## src/rtl/fifo_mem_controller.sv

```systemverilog
// Pointer, occupancy and status sequencer that runs an external dual-port RAM
// as a circular FIFO; the data path stays in the RAM, only control lives here.
module fifo_mem_controller #(
  parameter int ADDR_WIDTH   = 3,
  parameter int ALMOST_FULL  = 6,
  parameter int ALMOST_EMPTY = 2
) (
  input  logic                  Clock,
  input  logic                  Reset,
  input  logic                  iPush,
  input  logic                  iPop,
  input  logic                  iFlush,
  input  logic                  iClearErrors,
  output logic                  oMemWriteEnable,
  output logic [ADDR_WIDTH-1:0] oMemWriteAddress,
  output logic [ADDR_WIDTH-1:0] oMemReadAddress,
  output logic                  oDataValid,
  output logic                  oFull,
  output logic                  oEmpty,
  output logic                  oAlmostFull,
  output logic                  oAlmostEmpty,
  output logic [ADDR_WIDTH:0]   oCount,
  output logic                  oOverflow,
  output logic                  oUnderflow
);

  localparam int DEPTH = 2 ** ADDR_WIDTH;
  localparam int CW    = ADDR_WIDTH + 1;

  logic [ADDR_WIDTH-1:0] wr_ptr_q, wr_ptr_d, rd_ptr_q, rd_ptr_d;
  logic [CW-1:0]         count_q, count_d;
  logic                  valid_q, valid_d, ovf_q, ovf_d, unf_q, unf_d;
  logic                  full, empty, push_ok, pop_ok;

  assign full    = (count_q == CW'(DEPTH));
  assign empty   = (count_q == '0);
  // Full favours the pop and empty favours the push, so the read port never
  // targets the word being written on the same edge.
  assign push_ok = iPush & ~full  & ~iFlush;
  assign pop_ok  = iPop  & ~empty & ~iFlush;

  always_comb begin
    wr_ptr_d = wr_ptr_q;
    rd_ptr_d = rd_ptr_q;
    count_d  = count_q;
    valid_d  = valid_q;
    ovf_d    = ovf_q;
    unf_d    = unf_q;
    if (iFlush) begin
      wr_ptr_d = '0;
      rd_ptr_d = '0;
      count_d  = '0;
      valid_d  = 1'b0;
    end else begin
      if (push_ok) wr_ptr_d = wr_ptr_q + 1'b1;
      if (pop_ok)  rd_ptr_d = rd_ptr_q + 1'b1;
      case ({push_ok, pop_ok})
        2'b10:   count_d = count_q + 1'b1;
        2'b01:   count_d = count_q - 1'b1;
        default: count_d = count_q;
      endcase
      valid_d = pop_ok;
      ovf_d   = (iPush & ~push_ok) | (ovf_q & ~iClearErrors);
      unf_d   = (iPop  & ~pop_ok)  | (unf_q & ~iClearErrors);
    end
  end

  always_ff @(posedge Clock or posedge Reset) begin
    if (Reset) begin
      wr_ptr_q <= '0;
      rd_ptr_q <= '0;
      count_q  <= '0;
      valid_q  <= 1'b0;
      ovf_q    <= 1'b0;
      unf_q    <= 1'b0;
    end else begin
      wr_ptr_q <= wr_ptr_d;
      rd_ptr_q <= rd_ptr_d;
      count_q  <= count_d;
      valid_q  <= valid_d;
      ovf_q    <= ovf_d;
      unf_q    <= unf_d;
    end
  end

  assign oMemWriteEnable  = push_ok;
  assign oMemWriteAddress = wr_ptr_q;
  assign oMemReadAddress  = rd_ptr_q;
  assign oDataValid       = valid_q;
  assign oFull            = full;
  assign oEmpty           = empty;
  assign oAlmostFull      = (count_q >= CW'(ALMOST_FULL));
  assign oAlmostEmpty     = (count_q <= CW'(ALMOST_EMPTY));
  assign oCount           = count_q;
  assign oOverflow        = ovf_q;
  assign oUnderflow       = unf_q;

endmodule
```

## config.mk

```make
export PLATFORM = ihp-sg13g2
export DESIGN_NAME = fifo_mem_controller
export DESIGN_NICKNAME = d
export VERILOG_FILES = /design/src/rtl/fifo_mem_controller.sv
export SDC_FILE = /design/constraint.sdc
export NUM_CORES = 1
export LEC_CHECK = 0
export ABC_CLOCK_PERIOD_IN_PS = 3000
export BUFFER_PORTS_ARGS = -buffer_cell sg13g2_buf_2
export CAP_MARGIN = 10
export CELL_PAD_IN_SITES_DETAIL_PLACEMENT = 0
export CELL_PAD_IN_SITES_GLOBAL_PLACEMENT = 1
export CORE_AREA = 20 20 83 86
export DETAILED_ROUTE_END_ITERATION = 12
export DIE_AREA = 0 0 103 106
export PLACE_DENSITY = 0.8
export REMOVE_ABC_BUFFERS = 1
export SLEW_MARGIN = 30
export SYNTH_ARGS = -nofsm -noshare
export SYNTH_HDL_FRONTEND = slang
export SYNTH_SLANG_ARGS = --single-unit
```

## constraint.sdc

```tcl
create_clock -name Clock -period 3 [get_ports Clock]
set_clock_uncertainty 0.05 [all_clocks]
set_input_delay 0.6 -clock Clock [delete_from_list [all_inputs] [get_ports Clock]]
set_output_delay 0.6 -clock Clock [all_outputs]
set_load 0.1 [all_outputs]
```

## ihp-sg13g2_excerpts/config.mk

```make
# Excerpt of ihp-sg13g2/config.mk
# A value set with ?= is a default, which the design's own settings replace.
export DONT_USE_CELLS += \
sg13g2_lgcp_1 \
sg13g2_sighold \
sg13g2_slgcp_1 \
sg13g2_dfrbp_2
export IO_PLACER_V ?= Metal2
export IO_PLACER_H ?= Metal3
export CORE_MARGIN ?= 17.5
export PLACE_DENSITY ?= 0.65
export MIN_ROUTING_LAYER    ?= Metal2
export MAX_ROUTING_LAYER    ?= Metal5
```

## ihp-sg13g2_excerpts/tech.lef

```lef
# Excerpt of ihp-sg13g2/lef/sg13g2_tech.lef
LAYER Metal2
  TYPE ROUTING ;
  DIRECTION VERTICAL ;
  PITCH 0.48 ;
  WIDTH 0.20 ;
END Metal2
LAYER Metal3
  TYPE ROUTING ;
  DIRECTION HORIZONTAL ;
  PITCH 0.42 ;
  WIDTH 0.20 ;
END Metal3
LAYER Metal4
  TYPE ROUTING ;
  DIRECTION VERTICAL ;
  PITCH 0.48 ;
  WIDTH 0.20 ;
END Metal4
LAYER Metal5
  TYPE ROUTING ;
  DIRECTION HORIZONTAL ;
  PITCH 0.42 ;
  WIDTH 0.20 ;
END Metal5
# Excerpt of ihp-sg13g2/lef/sg13g2_stdcell.lef
SITE CoreSite
  CLASS CORE ;
  SIZE 0.48 BY 3.78 ;
END CoreSite
```

## ihp-sg13g2_excerpts/setRC.tcl

```tcl
# Excerpt of ihp-sg13g2/setRC.tcl
# kohm/um and pF/um, for estimates until the routed wires are extracted.
set_layer_rc -layer Metal2 -resistance 2.53519E-03 -capacitance 1.69121E-04
set_layer_rc -layer Metal3 -resistance 1.54329E-03 -capacitance 1.82832E-04
set_layer_rc -layer Metal4 -resistance 6.31424E-04 -capacitance 1.66454E-04
set_layer_rc -layer Metal5 -resistance 6.84051E-04 -capacitance 8.57431E-05
set_wire_rc -signal -resistance 2.07259E-03 -capacitance 1.73072E-04
set_wire_rc -clock -resistance 2.48603E-03 -capacitance 1.44812E-04
```

## ihp-sg13g2_excerpts/cells.lib

```liberty
/* Parts of the Liberty data used for synthesis and timing (excerpt, values as in the source).
   Cells: for some kinds of gate, the type with the most total area after synthesis of run 1. It
   also covers part of the worst setup path after layout of run 1. Some of that path's arcs have
   their delay table, in full. Other cells, attributes and tables are omitted. */
/* ihp-sg13g2/lib/sg13g2_stdcell_typ_1p20V_25C.lib */
library (sg13g2_stdcell_typ_1p20V_25C) {
  delay_model : table_lookup;
  capacitive_load_unit (1,pf);
  leakage_power_unit : "1pW";
  time_unit : "1ns";
  voltage_unit : "1V";
  input_threshold_pct_fall : 50;
  input_threshold_pct_rise : 50;
  nom_temperature : 25;
  nom_voltage : 1.2;
  output_threshold_pct_fall : 50;
  output_threshold_pct_rise : 50;
  slew_lower_threshold_pct_fall : 20;
  slew_lower_threshold_pct_rise : 20;
  slew_upper_threshold_pct_fall : 80;
  slew_upper_threshold_pct_rise : 80;
  operating_conditions (sg13g2_stdcell_typ_1p20V_25C) {
    process : 1;
    temperature : 25;
    voltage : 1.2;
  }
  lu_table_template (TIMING_DELAY_7x7ds1) {
    variable_1 : input_net_transition;
    variable_2 : total_output_net_capacitance;
  }
  cell (sg13g2_buf_2) {
    area : 9.072;
    pin (X) {
      direction : "output";
      function : "A";
      timing () {
        related_pin : "A";
        timing_sense : positive_unate;
        timing_type : combinational;
        cell_rise (TIMING_DELAY_7x7ds1) {
          index_1 ("0.0186, 0.0966, 0.174, 0.3294, 0.6408, 1.263, 2.5074");
          index_2 ("0.001, 0.0468, 0.078, 0.1296, 0.216, 0.36, 0.6");
          values ( \
            "0.0560683, 0.126202, 0.169967, 0.241918, 0.362315, 0.562233, 0.895548", \
            "0.0935084, 0.164723, 0.20844, 0.280341, 0.400506, 0.601202, 0.934418", \
            "0.117733, 0.190429, 0.234213, 0.306203, 0.42641, 0.626761, 0.960431", \
            "0.152792, 0.229717, 0.272788, 0.344359, 0.46425, 0.664215, 0.997503", \
            "0.200937, 0.287749, 0.330368, 0.401223, 0.520785, 0.719891, 1.05289", \
            "0.26609, 0.368462, 0.411913, 0.48229, 0.601108, 0.800279, 1.13212", \
            "0.354724, 0.48041, 0.528316, 0.600564, 0.719995, 0.917843, 1.24889" \
          );
        }
      }
    }
    pin (A) {
      direction : "input";
      capacitance : 0.00261926;
      rise_capacitance : 0.002663;
      fall_capacitance : 0.00257552;
    }
  }
  cell (sg13g2_dfrbpq_1) {
    area : 48.9888;
    cell_leakage_power : 510.516;
    pin (Q) {
      direction : "output";
      function : "IQ";
    }
    pin (CLK) {
      direction : "input";
      capacitance : 0.00276968;
      rise_capacitance : 0.00296935;
      fall_capacitance : 0.00253673;
    }
    pin (D) {
      direction : "input";
      capacitance : 0.00141962;
      rise_capacitance : 0.00140953;
      fall_capacitance : 0.00142972;
    }
    pin (RESET_B) {
      direction : "input";
      capacitance : 0.00508666;
      rise_capacitance : 0.00509659;
      fall_capacitance : 0.00507838;
    }
    ff (IQ,IQN) {
      clear : "RESET_B'";
      clocked_on : "CLK";
      next_state : "D";
    }
  }
  cell (sg13g2_mux2_1) {
    area : 18.144;
    cell_leakage_power : 246.339;
    pin (X) {
      direction : "output";
      function : "(!S*A0)+(S*A1)";
    }
    pin (A0) {
      direction : "input";
      capacitance : 0.00278055;
      rise_capacitance : 0.00282301;
      fall_capacitance : 0.00273808;
    }
    pin (A1) {
      direction : "input";
      capacitance : 0.00288461;
      rise_capacitance : 0.0029269;
      fall_capacitance : 0.00284232;
    }
    pin (S) {
      direction : "input";
      capacitance : 0.00505031;
      rise_capacitance : 0.00509659;
      fall_capacitance : 0.00500403;
    }
  }
  cell (sg13g2_nand2_1) {
    area : 7.2576;
    cell_leakage_power : 81.2456;
    pin (Y) {
      direction : "output";
      function : "!(A*B)";
    }
    pin (A) {
      direction : "input";
      capacitance : 0.00288593;
      rise_capacitance : 0.00292764;
      fall_capacitance : 0.00284422;
    }
    pin (B) {
      direction : "input";
      capacitance : 0.00297812;
      rise_capacitance : 0.00309603;
      fall_capacitance : 0.0028602;
    }
  }
  cell (sg13g2_nor2_1) {
    area : 7.2576;
    cell_leakage_power : 82.9235;
    pin (Y) {
      direction : "output";
      function : "!(A+B)";
      timing () {
        related_pin : "B";
        timing_sense : negative_unate;
        timing_type : combinational;
        cell_rise (TIMING_DELAY_7x7ds1) {
          index_1 ("0.0186, 0.0966, 0.174, 0.3294, 0.6408, 1.263, 2.5074");
          index_2 ("0.001, 0.0234, 0.039, 0.0648, 0.108, 0.18, 0.3");
          values ( \
            "0.0354437, 0.167884, 0.257977, 0.406183, 0.654438, 1.06774, 1.75696", \
            "0.0583183, 0.203188, 0.293381, 0.442158, 0.690831, 1.10461, 1.79402", \
            "0.0706742, 0.236449, 0.327929, 0.476635, 0.725244, 1.14, 1.82824", \
            "0.0875366, 0.294866, 0.395804, 0.54924, 0.798443, 1.21217, 1.90141", \
            "0.110238, 0.382659, 0.507416, 0.682432, 0.944948, 1.36212, 2.05097", \
            "0.139966, 0.503209, 0.664244, 0.885028, 1.19355, 1.64636, 2.34522", \
            "0.178398, 0.659607, 0.878351, 1.16965, 1.5666, 2.11326, 2.89652" \
          );
        }
      }
    }
    pin (A) {
      direction : "input";
      capacitance : 0.00304068;
      rise_capacitance : 0.00301218;
      fall_capacitance : 0.00306918;
    }
    pin (B) {
      direction : "input";
      capacitance : 0.00291906;
      rise_capacitance : 0.00299277;
      fall_capacitance : 0.00284534;
    }
  }
  cell (sg13g2_xor2_1) {
    area : 14.5152;
    cell_leakage_power : 184.817;
    pin (X) {
      direction : "output";
      function : "(A^B)";
    }
    pin (A) {
      direction : "input";
      capacitance : 0.00574527;
      rise_capacitance : 0.00581365;
      fall_capacitance : 0.00567688;
    }
    pin (B) {
      direction : "input";
      capacitance : 0.00513561;
      rise_capacitance : 0.00521677;
      fall_capacitance : 0.00505445;
    }
  }
}
```

# Yosys cells after proc, flatten, opt, wreduce, memory -nomap -nowiden
# Cells that the tools add are included.
[classes]
n_reduce_logical = 4
n_bitwise = 16
eq_ne = 3
magnitude_cmp = 2
addsub = 4
muxes = 7
n_mul = 0
div_mod_pow = 0
shift = 0
[ops]
columns = ["op", "count"]
rows = [
  ["3-bit two-way mux", 4],
  ["1-bit bitwise AND", 8],
  ["4-bit one-hot mux with 2 select lines", 1],
  ["3-bit by 1-bit adder with 3-bit output, second input constant", 2],
  ["1-bit inverter", 6],
  ["4-bit by 1-bit adder with 4-bit output, second input constant", 1],
  ["4-bit == test, second input constant", 1],
  ["4-bit by 3-bit >= comparator with 1-bit output, second input constant", 1],
  ["4-bit by 2-bit less-or-equal comparator with 1-bit output, second input constant", 1],
  ["4-bit logical NOT", 1],
  ["4-bit two-way mux", 1],
  ["2-bit nonzero test", 2],
  ["4-bit by 1-bit subtractor with 4-bit output, second input constant", 1],
  ["3-bit nonzero test", 1],
  ["2-bit by 1-bit == test with 1-bit output, second input constant", 1],
  ["2-bit == test, second input constant", 1],
  ["1-bit bitwise OR", 2],
  ["1-bit two-way mux", 1],
]
[word_totals]
register_bits = 13
mem_bits_rw = 0
latch_bits = 0
rom_bits = 0
in_bits = 6
n_memories = 0

# Logic depth before layout (Yosys ltp)
# Gate-level depths: netlist of run 1.
[depth]
depth_word = 7
depth_mapped = 6

# Worst setup path after synthesis of run 1
# Ideal clock, no wire load.
[synth_path]
kind = "register to output"
from = "reg count_q[0] (netlist: oCount[0])"
to = "out oAlmostEmpty"
arrival_ps = 1579
setup_slack_ps = 771
path_stages_with_launch = 4
t_required_ps = 2350
cell_sequence = "dfrbpq_1 > buf_8 > and2_1 > nor3_1"
[synth_between]
elab_chain_cells = 1
[synth_rtl]
columns = ["item", "line", "text"]
rows = [
  ["start, declared", "31", "logic [CW-1:0] count_q, count_d;"],
  ["start signal, assigned", "79", "count_q <= count_d;"],
  ["4-bit by 2-bit less-or-equal comparator with 1-bit output", "93", "assign oAlmostEmpty = (count_q <= CW'(ALMOST_EMPTY));"],
  ["end, declared", "21", "output logic oAlmostEmpty,"],
]
# No other way between the ends.

# Worst setup path after layout of run 1
[layout_path]
from = "in iPush"
to = "out oMemWriteEnable"
[layout_between]
elab_chain_cells = 2
[layout_rtl]
columns = ["item", "line", "text"]
rows = [
  ["start, declared", "10", "input logic iPush,"],
  ["1-bit bitwise AND (2 in a row)", "39", "assign push_ok = iPush & ~full & ~iFlush;"],
  ["end, declared", "14", "output logic oMemWriteEnable,"],
]
# No other way between the ends.

# Cells and area after synthesis of run 1, for the excerpt's cell types
[synth_cells_by_type]
columns = ["cell", "count", "area_um2"]
rows = [
  ["dfrbpq_1", 13, 636.9],
  ["mux2_1", 4, 72.6],
  ["nor2_1", 9, 65.3],
  ["nand2_1", 8, 58.1],
  ["xor2_1", 4, 58.1],
  ["buf_2", 1, 9.1],
  ["other types (23)", 48, 499.0],
  ["all cells", 87, 1398.9],
]

# Worst setup path after layout of run 1, arc by arc
# Extracted parasitics: loads include the wires, and delays are computed at the effective capacitance, not at the whole load.
[layout_path_start]
kind = "input to output"
input_arrival_ns = 0.6000
[layout_path_arcs]
columns = ["cell", "arc", "edge_in_out", "input_wire_delay_ns", "input_slew_ns", "fanout", "load_pF", "arc_delay_ns"]
rows = [
  ["buf_2", "A to X", "rise to rise", 0.0000, 0.0001, 3, 0.0154, 0.0690],
  ["inv_1", "A to Y", "rise to fall", 0.0002, 0.0409, 3, 0.0118, 0.0542],
  ["a21o_2", "B1 to X", "fall to fall", 0.0001, 0.0455, 5, 0.0233, 0.1650],
  ["nor2_1", "B to Y", "fall to rise", 0.0003, 0.0598, 1, 0.0043, 0.0678],
  ["buf_2", "A to X", "rise to rise", 0.0000, 0.0594, 1, 0.1026, 0.2234],
]
[layout_capture]
arrival_ns = 1.1816
t_required_ns = 2.3500
setup_slack_ns = 1.1684

==> results of run 1 <==
## registers in the layout, summed over array words and instances, names as in the netlist
| signal | flops |
|---|---|
| oCount | 4 |
| oDataValid | 1 |
| oMemReadAddress | 3 |
| oMemWriteAddress | 3 |
| oOverflow | 1 |
| oUnderflow | 1 |
## stage by stage
stage          cells  util, %
4_1_cts          118     43.6
3_3_place_gp     114     42.7
2_1_floorplan     83        -
6_report         118     43.6
5_1_grt          118     43.6
3_5_place_dp     114     42.7
## cell type report
cell class / instances / area, um2 / share of cell area [%]
clock buffers: 3 / 27.2 / 1.66
clock inverters: 1 / 5.44 / 0.331
inverters: 6 / 38.1 / 2.32
multi-input cells: 64 / 670 / 40.7
flip-flops and latches: 13 / 637 / 38.7
repair buffers: 31 / 267 / 16.2
## cells in the mapped netlist, drive strengths merged
library cell / number
a221oi: 1
nand3: 5
mux2: 4
nand2b: 4
xor2: 4
and2: 3
nor2b: 2
or4: 2
and4: 1
xnor2: 1
o21ai: 2
or2: 1
nand4: 1
buf: 4
nand3b: 3
dfrbpq: 13
a21o: 2
inv: 6
a21oi: 6
nor3: 4
nand2: 8
nor2: 10
## how the worst min path moves through the flow
stage / to / depth (start not counted) / slack (ps) / startpoint
2_1_floorplan: oOverflow / 2 / 480 / oOverflow
3_3_place_gp: oOverflow / 2 / 220 / oOverflow
3_5_place_dp: oOverflow / 2 / 230 / oOverflow
4_1_cts: oOverflow / 2 / 250 / oOverflow
5_1_grt: oOverflow / 2 / 280 / oOverflow
6_report: oOverflow / 2 / 240 / oOverflow
## critical path: cells and delay by family
family	cells	cell delay (ps)
and+or+nand+nor	1	70
AOI/OAI and AO/OA	1	170
buffers and inverters	3	340
## power groups by stage
stage | Clock (mW) | Sequential (mW) | Combinational, mW
after global routing | 0.0661 | 0.255 | 0.131
final | 0.0575 | 0.255 | 0.123
after CTS | 0.0602 | 0.255 | 0.125
after detailed placement | 0 | 0.260 | 0.125
after floorplan | 0 | 0.305 | 0.0503
after global placement | 0 | 0.260 | 0.123
## cell families after synthesis
kind of cell,Yosys count
DFF,13
xor gates and xnor gates,5
muxes,4
AOI/OAI and AO/OA,11
buffers and inverters,10
and+or+nand+nor,44
## layer usage
metal	vias to the layer above	track usage, %	part of all wire (%)
Metal1	363	-	-
Metal2	296	10.6	58
Metal3	4	5.23	41
Metal4	0	0	0.40
Metal5	-	0	0
==> results_dict.tcl, run 1 <==
set metrics [dict create \
    status "finished, final reports clean" \
    die-area_mm2 0.0109 \
    vdd_ir_drop_max_uv 1320 \
    setup_ws_ps 1170 \
    dp_hpwl_um 2220 \
    start_kind "primary input" \
    syn_avg_cell_area_um2 16.1 \
    synth_compound_area_share_pct 8.17 \
    p_per_area_mw_per_mm2 265 \
    leakagePower_nw 135 \
    num_vias 663 \
    power.switching_mw 0.136 \
    layout_commonest_cell "buf_2" \
    clkSinkCount 13 \
    ctsResizeCount 0 \
    h-tree-depth 1 \
    synth_seq_cells 13 \
    grt_max_degree 9 \
    track_usage_pct 3.75 \
    layout.cells.most_common_list "buf_2 (26), dfrbpq_1 (13), nor2_1 (9)" \
    worstSetupEndpointType "output port" \
    finalPower_mw 0.436 \
    yosys-top-cells-area "dfrbpq_1 (46%), mux2_1 (5.2%), nor2_1 (4.7%)" \
    tritoncts "done" \
    pre_cts_slack_ps 1160 \
    intPower_mw 0.300 \
    synth_xor_area_share_pct 5.19 \
    max_freq_mhz 546 \
    hold_buffers 0 \
    place_area_mm2 0.00161 \
    die-width_um 103 \
    setup-tns-final_ps 0 \
    num_tap_cells 0 \
    netlist.area_leader.share_pct 45.5 \
    hold_viol 0 \
    regToRegEndpoint "oCount[1]" \
    clk_pin_slew_ps 80 \
    r2r-start "oCount[1]" \
    antenna_found_initial 0 \
    drive_above_1_share_pct 27.1 \
    area_delta_synth_final_pct 17.5 \
    synth_top_area_cell "dfrbpq_1" \
    clockBufferDepth 2 \
    holdWs_ps 243 \
    drc_errors 0 \
    wl_per_cell_um 23.4 \
    place_congestion 0.487 \
    antenna_left 0 \
    power.share.sequential_pct 58.5 \
    r2r_slack_ps 1790 \
    required_ps 2350 \
    nNetsFinal 125 \
    reg2regPathDepth 5 \
    final_max_slew_viol_count 0 \
    drv_cap 0 \
    rsz0062_at_grt "false" \
    synth.cell_area_mm2 0.00140 \
    setup_viol 0 \
    grt_pass1_wl_um 4520 \
    synthSimpleGateAreaFrac_pct 29.3 \
    wirelength_um 2760 \
    synth_comb_area_leader "simple AND/OR/NAND/NOR gates" \
    cts_setup_buffers 0 \
    vias_per_cell 5.62 \
    route.metal3.wl_um 1140 \
    yosysSeqAreaShare_pct 45.5 \
    stdcell_area_mm2 0.00164 \
    path_cells "buf_2 -> inv_1 -> a21o_2 -> nor2_1 -> buf_2" \
    cts_root_buf "buf_2" \
    clk_latency_ps 170 \
    pwr-share-comb_pct 28.3 \
    cpPeakStageDelay_ps 220 \
    finalCriticalPeriod_ps 1830 \
    initial_core_util_pct 37.1 \
    worst_pin_slew_ps 220 \
    drv_fanout 0 \
    critical_path_class "primary input to output port" \
    chipHeight_um 106 \
    yosys_warnings 1 \
    dr.first_iter.drc_count 26 \
    fill_cells 262 \
    rows 16 \
    cp.arrival_ps 1180 \
    diodes 0 \
    fin_crit_sh_pct 61.1 \
    boundaryPins 24 \
    critPathCapture "oMemWriteEnable" \
    grt-ovfl-total 0 \
    cts_buffers 3 \
    path_max_fanout 5 \
    worstHoldPathType "flip-flop to flip-flop" \
    crit_start "iPush" \
    muxShareOfSynthArea_pct 5.19 \
    place.port_buffers 23 \
    syn_inst 87 \
    slew_headroom_pct 91.2 \
    wl_metal2_um 1610 \
    coreArea_mm2 0.00377 \
    dr_wl_metal4_um 11 \
    ys_types 29 \
    crit_top_cell "buf_2" \
    crit_path_top_delay_cell "buf_2" \
    sw_frac_of_total_pct 31.1 \
    drt-pass1-iter-count 4 \
    pwr-share-clk_pct 13.2 \
    grt_pass1_vias 711 \
]
Note: power is estimated with default switching activity, not from simulation.
==> inputs of run 2 (changes only) <==
--- a/config.mk
+++ b/config.mk
@@ -5,7 +5,8 @@
 export SDC_FILE = /design/constraint.sdc
 export NUM_CORES = 1
 export LEC_CHECK = 0
-export ABC_CLOCK_PERIOD_IN_PS = 3000
+export ABC_AREA = 1
+export ABC_CLOCK_PERIOD_IN_PS = 1800
 export BUFFER_PORTS_ARGS = -buffer_cell sg13g2_buf_2
 export CAP_MARGIN = 10
 export CELL_PAD_IN_SITES_DETAIL_PLACEMENT = 0
==> constraint.sdc (replaced) <==
create_clock -name Clock -period 1.8 [get_ports Clock]
set_clock_uncertainty 0.05 [all_clocks]
set_input_delay 0.36 -clock Clock [delete_from_list [all_inputs] [get_ports Clock]]
set_output_delay 0.36 -clock Clock [all_outputs]
set_load 0.1 [all_outputs]
==> results_dict.tcl, run 2 <==
set metrics [dict create \
    status "finished, final reports clean" \
    setup_ws_ps 421 \
    place_congestion 0.514 \
    path_cells "nor2_2 -> nand2_2 -> inv_1 -> nor2_1 -> buf_2" \
    clk_pin_slew_ps 80 \
    holdWs_ps 247 \
    netlist.area_leader.share_pct 47.4 \
    tritoncts "done" \
    drc_errors 0 \
    final_cells 124 \
    synth_top_area_cell "dfrbpq_1" \
    grt_max_degree 8 \
    num_tap_cells 0 \
    dr_wl_metal4_um 42 \
    clk_latency_ps 170 \
    critical_path_class "flip-flop to output port" \
    antenna_found_initial 0 \
    h-tree-depth 1 \
    wirelength_um 2560 \
    stdcell_area_mm2 0.00159 \
    clockBufferDepth 2 \
    final_max_slew_viol_count 0 \
    place_area_mm2 0.00156 \
    cp.arrival_ps 970 \
    cpPeakStageDelay_ps 250 \
    nNetsFinal 131 \
    area_delta_synth_final_pct 18.5 \
    syn_inst 96 \
    hold_viol 0 \
    final_util_pct 42.2 \
    vias_per_cell 5.56 \
    path_max_fanout 5 \
    coreArea_mm2 0.00377 \
    crit_path_top_delay_cell "dfrbpq_1" \
    setup_viol 0 \
    drive_above_1_share_pct 33.1 \
    yosys-top-cells-count "inv_1 (15), nand2_1 (15), dfrbpq_1 (13), o21ai_1 (13)" \
    dp_hpwl_um 2130 \
    pre_cts_slack_ps 413 \
    synth_ff_type "dfrbpq_1" \
    synth_seq_cells 13 \
    cts_setup_buffers 0 \
    yosysSeqAreaShare_pct 47.4 \
    largest_register_ffs 4 \
    initial_core_util_pct 35.6 \
    worstHoldPathType "flip-flop to flip-flop" \
    slew_headroom_pct 91.2 \
    start_kind "flip-flop" \
    die-area_mm2 0.0109 \
    drv_cap 0 \
    layout_commonest_cell "buf_2" \
    layout.cells.most_common_list "buf_2 (26), inv_1 (16), nand2_1 (15)" \
    finalPower_mw 1.49 \
    cts_buffers 3 \
    cp_top_family "buffers and inverters" \
    grt_pass1_vias 733 \
    drv_fanout 0 \
    wl_metal2_um 1310 \
    rsz0062_at_grt "false" \
    chipHeight_um 106 \
    leakagePower_nw 141 \
    die-width_um 103 \
    p_per_area_mw_per_mm2 939 \
    diodes 0 \
    finalCriticalPeriod_ps 1380 \
    synth.cell_area_mm2 0.00134 \
    dp.cells 120 \
    boundaryPins 24 \
    grt_pass1_wl_um 4320 \
    worstSetupEndpointType "output port" \
    required_ps 1390 \
    num_vias 690 \
    setup-tns-final_ps 0 \
    rows 16 \
    place.port_buffers 23 \
    worst_pin_slew_ps 220 \
    drt-pass1-iter-count 4 \
    vdd_ir_drop_max_uv 8250 \
    wl_per_cell_um 20.7 \
    grt-ovfl-total 0 \
    route.metal3.wl_um 1210 \
    ys_types 18 \
    track_usage_pct 3.58 \
    max_freq_mhz 725 \
    cts_root_buf "buf_2" \
    fin_crit_sh_pct 76.6 \
    timing.critical_path.buf_inv 2 \
    antenna_left 0 \
    clkSinkCount 13 \
    syn_avg_cell_area_um2 14.0 \
    hold_buffers 0 \
    yosys_warnings 1 \
    dr.first_iter.drc_count 31 \
    ctsResizeCount 0 \
    yosys-top-cells-area "dfrbpq_1 (47%), o21ai_1 (8.8%), nand2_1 (8.1%)" \
]
## run 2: per-layer routing
metal | vias to the layer above | global-route usage, % | share of wire [%]
Metal1 | 369 | - | -
Metal2 | 313 | 8.92 | 51
Metal3 | 8 | 5.86 | 47
Metal4 | 0 | 0 | 1.6
Metal5 | - | 0 | 0
## run 2: worst register-to-register path, delay by kind of cell, from the launching register on
kind                   cells  stage delay (ps)
AO/OA/AOI/OAI              2              190
AND/OR/NAND/NOR            6              550
flip-flops                 1              250
buffers and inverters      1               50
## run 2: logic make-up after synthesis
| kind of cell | after synthesis | synth area share [%] |
|---|---|---|
| simple gates | 44 | 28.5 |
| compound gates | 21 | 15.5 |
| buf+inv | 17 | 7.43 |
| flops | 13 | 47.4 |
| xor+xnor | 1 | 1.08 |
## run 2: report_power, final
part,total [mW],internal [mW],switching (mW)
Sequential,0.562,0.510,0.0516
Clock,0.0919,0.0352,0.0566
Combinational,0.840,0.164,0.676
## run 2: layout make-up
type / instances / area, um2
Fill cell: 249 / 2180
Sequential cell: 13 / 637
Multi-Input combinational cell: 66 / 606
Timing Repair Buffer: 24 / 216
Inverter: 17 / 99.8
Clock buffer: 3 / 27.2
Clock inverter: 1 / 5.44
## run 2: path summary, 6_finish.rpt
path / startpoint / endpoint / slack, ps / cells past startpoint
setup reg to reg: oCount[2] / oCount[2] / 590 / 9
hold reg to reg: oMemWriteAddress[2] / oMemWriteAddress[2] / 250 / 1
min in group asynchronous: Reset / oMemWriteAddress[0] / 470 / 2
max in group asynchronous: Reset / oMemReadAddress[1] / 960 / 3
setup / recovery: oCount[0] / oMemWriteEnable / 420 / 5
hold / removal: oMemWriteAddress[2] / oMemWriteAddress[2] / 250 / 1
==> inputs of run 3 (changes only) <==
--- a/config.mk
+++ b/config.mk
@@ -6,7 +6,7 @@
 export NUM_CORES = 1
 export LEC_CHECK = 0
 export ABC_AREA = 1
-export ABC_CLOCK_PERIOD_IN_PS = 1800
+export ABC_CLOCK_PERIOD_IN_PS = 1300
 export BUFFER_PORTS_ARGS = -buffer_cell sg13g2_buf_2
 export CAP_MARGIN = 10
 export CELL_PAD_IN_SITES_DETAIL_PLACEMENT = 0
==> constraint.sdc (replaced) <==
create_clock -name Clock -period 1.3 [get_ports Clock]
set_clock_uncertainty 0.05 [all_clocks]
set_input_delay 0.26 -clock Clock [delete_from_list [all_inputs] [get_ports Clock]]
set_output_delay 0.26 -clock Clock [all_outputs]
set_load 0.1 [all_outputs]
==> results_dict.tcl, run 3 (synthesis gave the netlist of run 2 again) <==
set metrics [dict create \
    status "finished, final reports clean" \
    num_vias 675 \
    place_area_mm2 0.00157 \
    wl_per_cell_um 20.6 \
    drv_fanout 0 \
    h-tree-depth 1 \
    setup_ws_ps 109 \
    drt-pass1-iter-count 4 \
    worst_pin_slew_ps 218 \
    setup_viol 0 \
    clk_pin_slew_ps 70 \
    track_usage_pct 3.56 \
    layout.cells.most_common_list "buf_2 (25), inv_1 (16), nand2_1 (15)" \
    path_max_fanout 4 \
    wirelength_um 2600 \
    grt_pass1_vias 711 \
    tritoncts "done" \
    coreArea_mm2 0.00377 \
    num_tap_cells 0 \
    cts_root_buf "buf_2" \
    area_delta_synth_final_pct 22.0 \
    clk_latency_ps 180 \
    largest_register_ffs 4 \
    drive_above_1_share_pct 37.3 \
    final_max_slew_viol_count 0 \
    worstSetupEndpointType "output port" \
    finalPower_mw 2.11 \
    max_freq_mhz 840 \
    antenna_found_initial 0 \
    drc_errors 0 \
    vdd_ir_drop_max_uv 9260 \
    boundaryPins 24 \
    drv_cap 0 \
    leakagePower_nw 139 \
    place_congestion 0.504 \
    route.metal3.wl_um 1200 \
    start_kind "flip-flop" \
    antenna_left 0 \
    dp_hpwl_um 2190 \
    finalCriticalPeriod_ps 1190 \
    clkSinkCount 13 \
    rsz0062_at_grt "true" \
    rows 16 \
    grt-ovfl-total 0 \
    critical_path_class "flip-flop to output port" \
    stdcell_area_mm2 0.00164 \
    worstHoldPathType "primary input to flip-flop" \
    fin_crit_sh_pct 91.6 \
    clockBufferDepth 2 \
    regArea_um2 644 \
    die-area_mm2 0.0109 \
    hold_viol 0 \
    wl_metal2_um 1360 \
    dr_wl_metal4_um 34 \
    grt_pass1_wl_um 4230 \
    die-width_um 103 \
    p_per_area_mw_per_mm2 1290 \
    place.port_buffers 23 \
    initial_core_util_pct 35.6 \
    nNetsFinal 133 \
    cp.arrival_ps 880 \
    chipHeight_um 106 \
    holdWs_ps 217 \
    pre_cts_slack_ps 68.7 \
    hold_buffers 0 \
    slew_headroom_pct 91.3 \
    dr.first_iter.drc_count 37 \
    grt_max_degree 9 \
    multi_input_area_um2 610 \
    cts_buffers 3 \
    fill_cells 248 \
    vias_per_cell 5.36 \
    required_ps 990 \
    layout_commonest_cell "buf_2" \
    diodes 0 \
]
run 3: cell types whose count changed in the layout (fill, tap and decap cells not counted), sizes merged:
cell,delta
buf,+2
run 3: repair_timing:
action / in CTS / in global routing
setup endpoints to repair: 1 / 7
setup buffers: 0 / 1
pin swaps: 0 / 1
endpoints found under the hold margin: 0 / 0
gates resized for setup: 1 / 7
run 3: final cells by class:
type	instances	area share, %
multi-input cells	66	37.2
clock buffers	3	1.66
flip-flops and latches	13	39.3
inverters	17	6.09
repair buffers	26	15.4
clock inverters	1	0.332
run 3: critical path, stage by stage (launching register included):
cell	delay (ps)
dfrbpq_2	220
nor2_2	110
nand2_1	90
inv_1	60
buf_2	220
run 3: per-stage QoR:
step / setup TNS, ps / instances / util (%)
floorplan: -5180 / 96 / -
global placement: 0 / 121 / 41.5
detailed placement: 0 / 121 / 41.5
CTS: 0 / 125 / 42.5
global route: -1.64 / 126 / 43.4
finish: 0 / 126 / 43.4
run 3: layer usage:
metal | share of wire (%) | track usage (%)
Metal5 | 0 | 0
Metal4 | 1.3 | 0
Metal3 | 46 | 5.66
Metal2 | 52 | 9.10
run 3: worst paths after layout:
kind                                        to  cells past startpoint  slack (ps)           startpoint
max reg2reg                          oCount[2]                      9         140            oCount[2]
max in group asynchronous   oMemReadAddress[0]                      3         640                Reset
max                                     oEmpty                      4         110            oCount[2]
min in group asynchronous            oCount[0]                      2         340                Reset
min reg2reg                oMemWriteAddress[2]                      1         240  oMemWriteAddress[2]
min                        oMemWriteAddress[2]                      4         220               iFlush
run 3: where the power goes:
part | total (mW) | internal [mW] | switching (mW)
logic | 1.20 | 0.248 | 0.950
clock network | 0.130 | 0.0487 | 0.0813
registers | 0.780 | 0.715 | 0.0646
total | 2.11 | 1.01 | 1.10
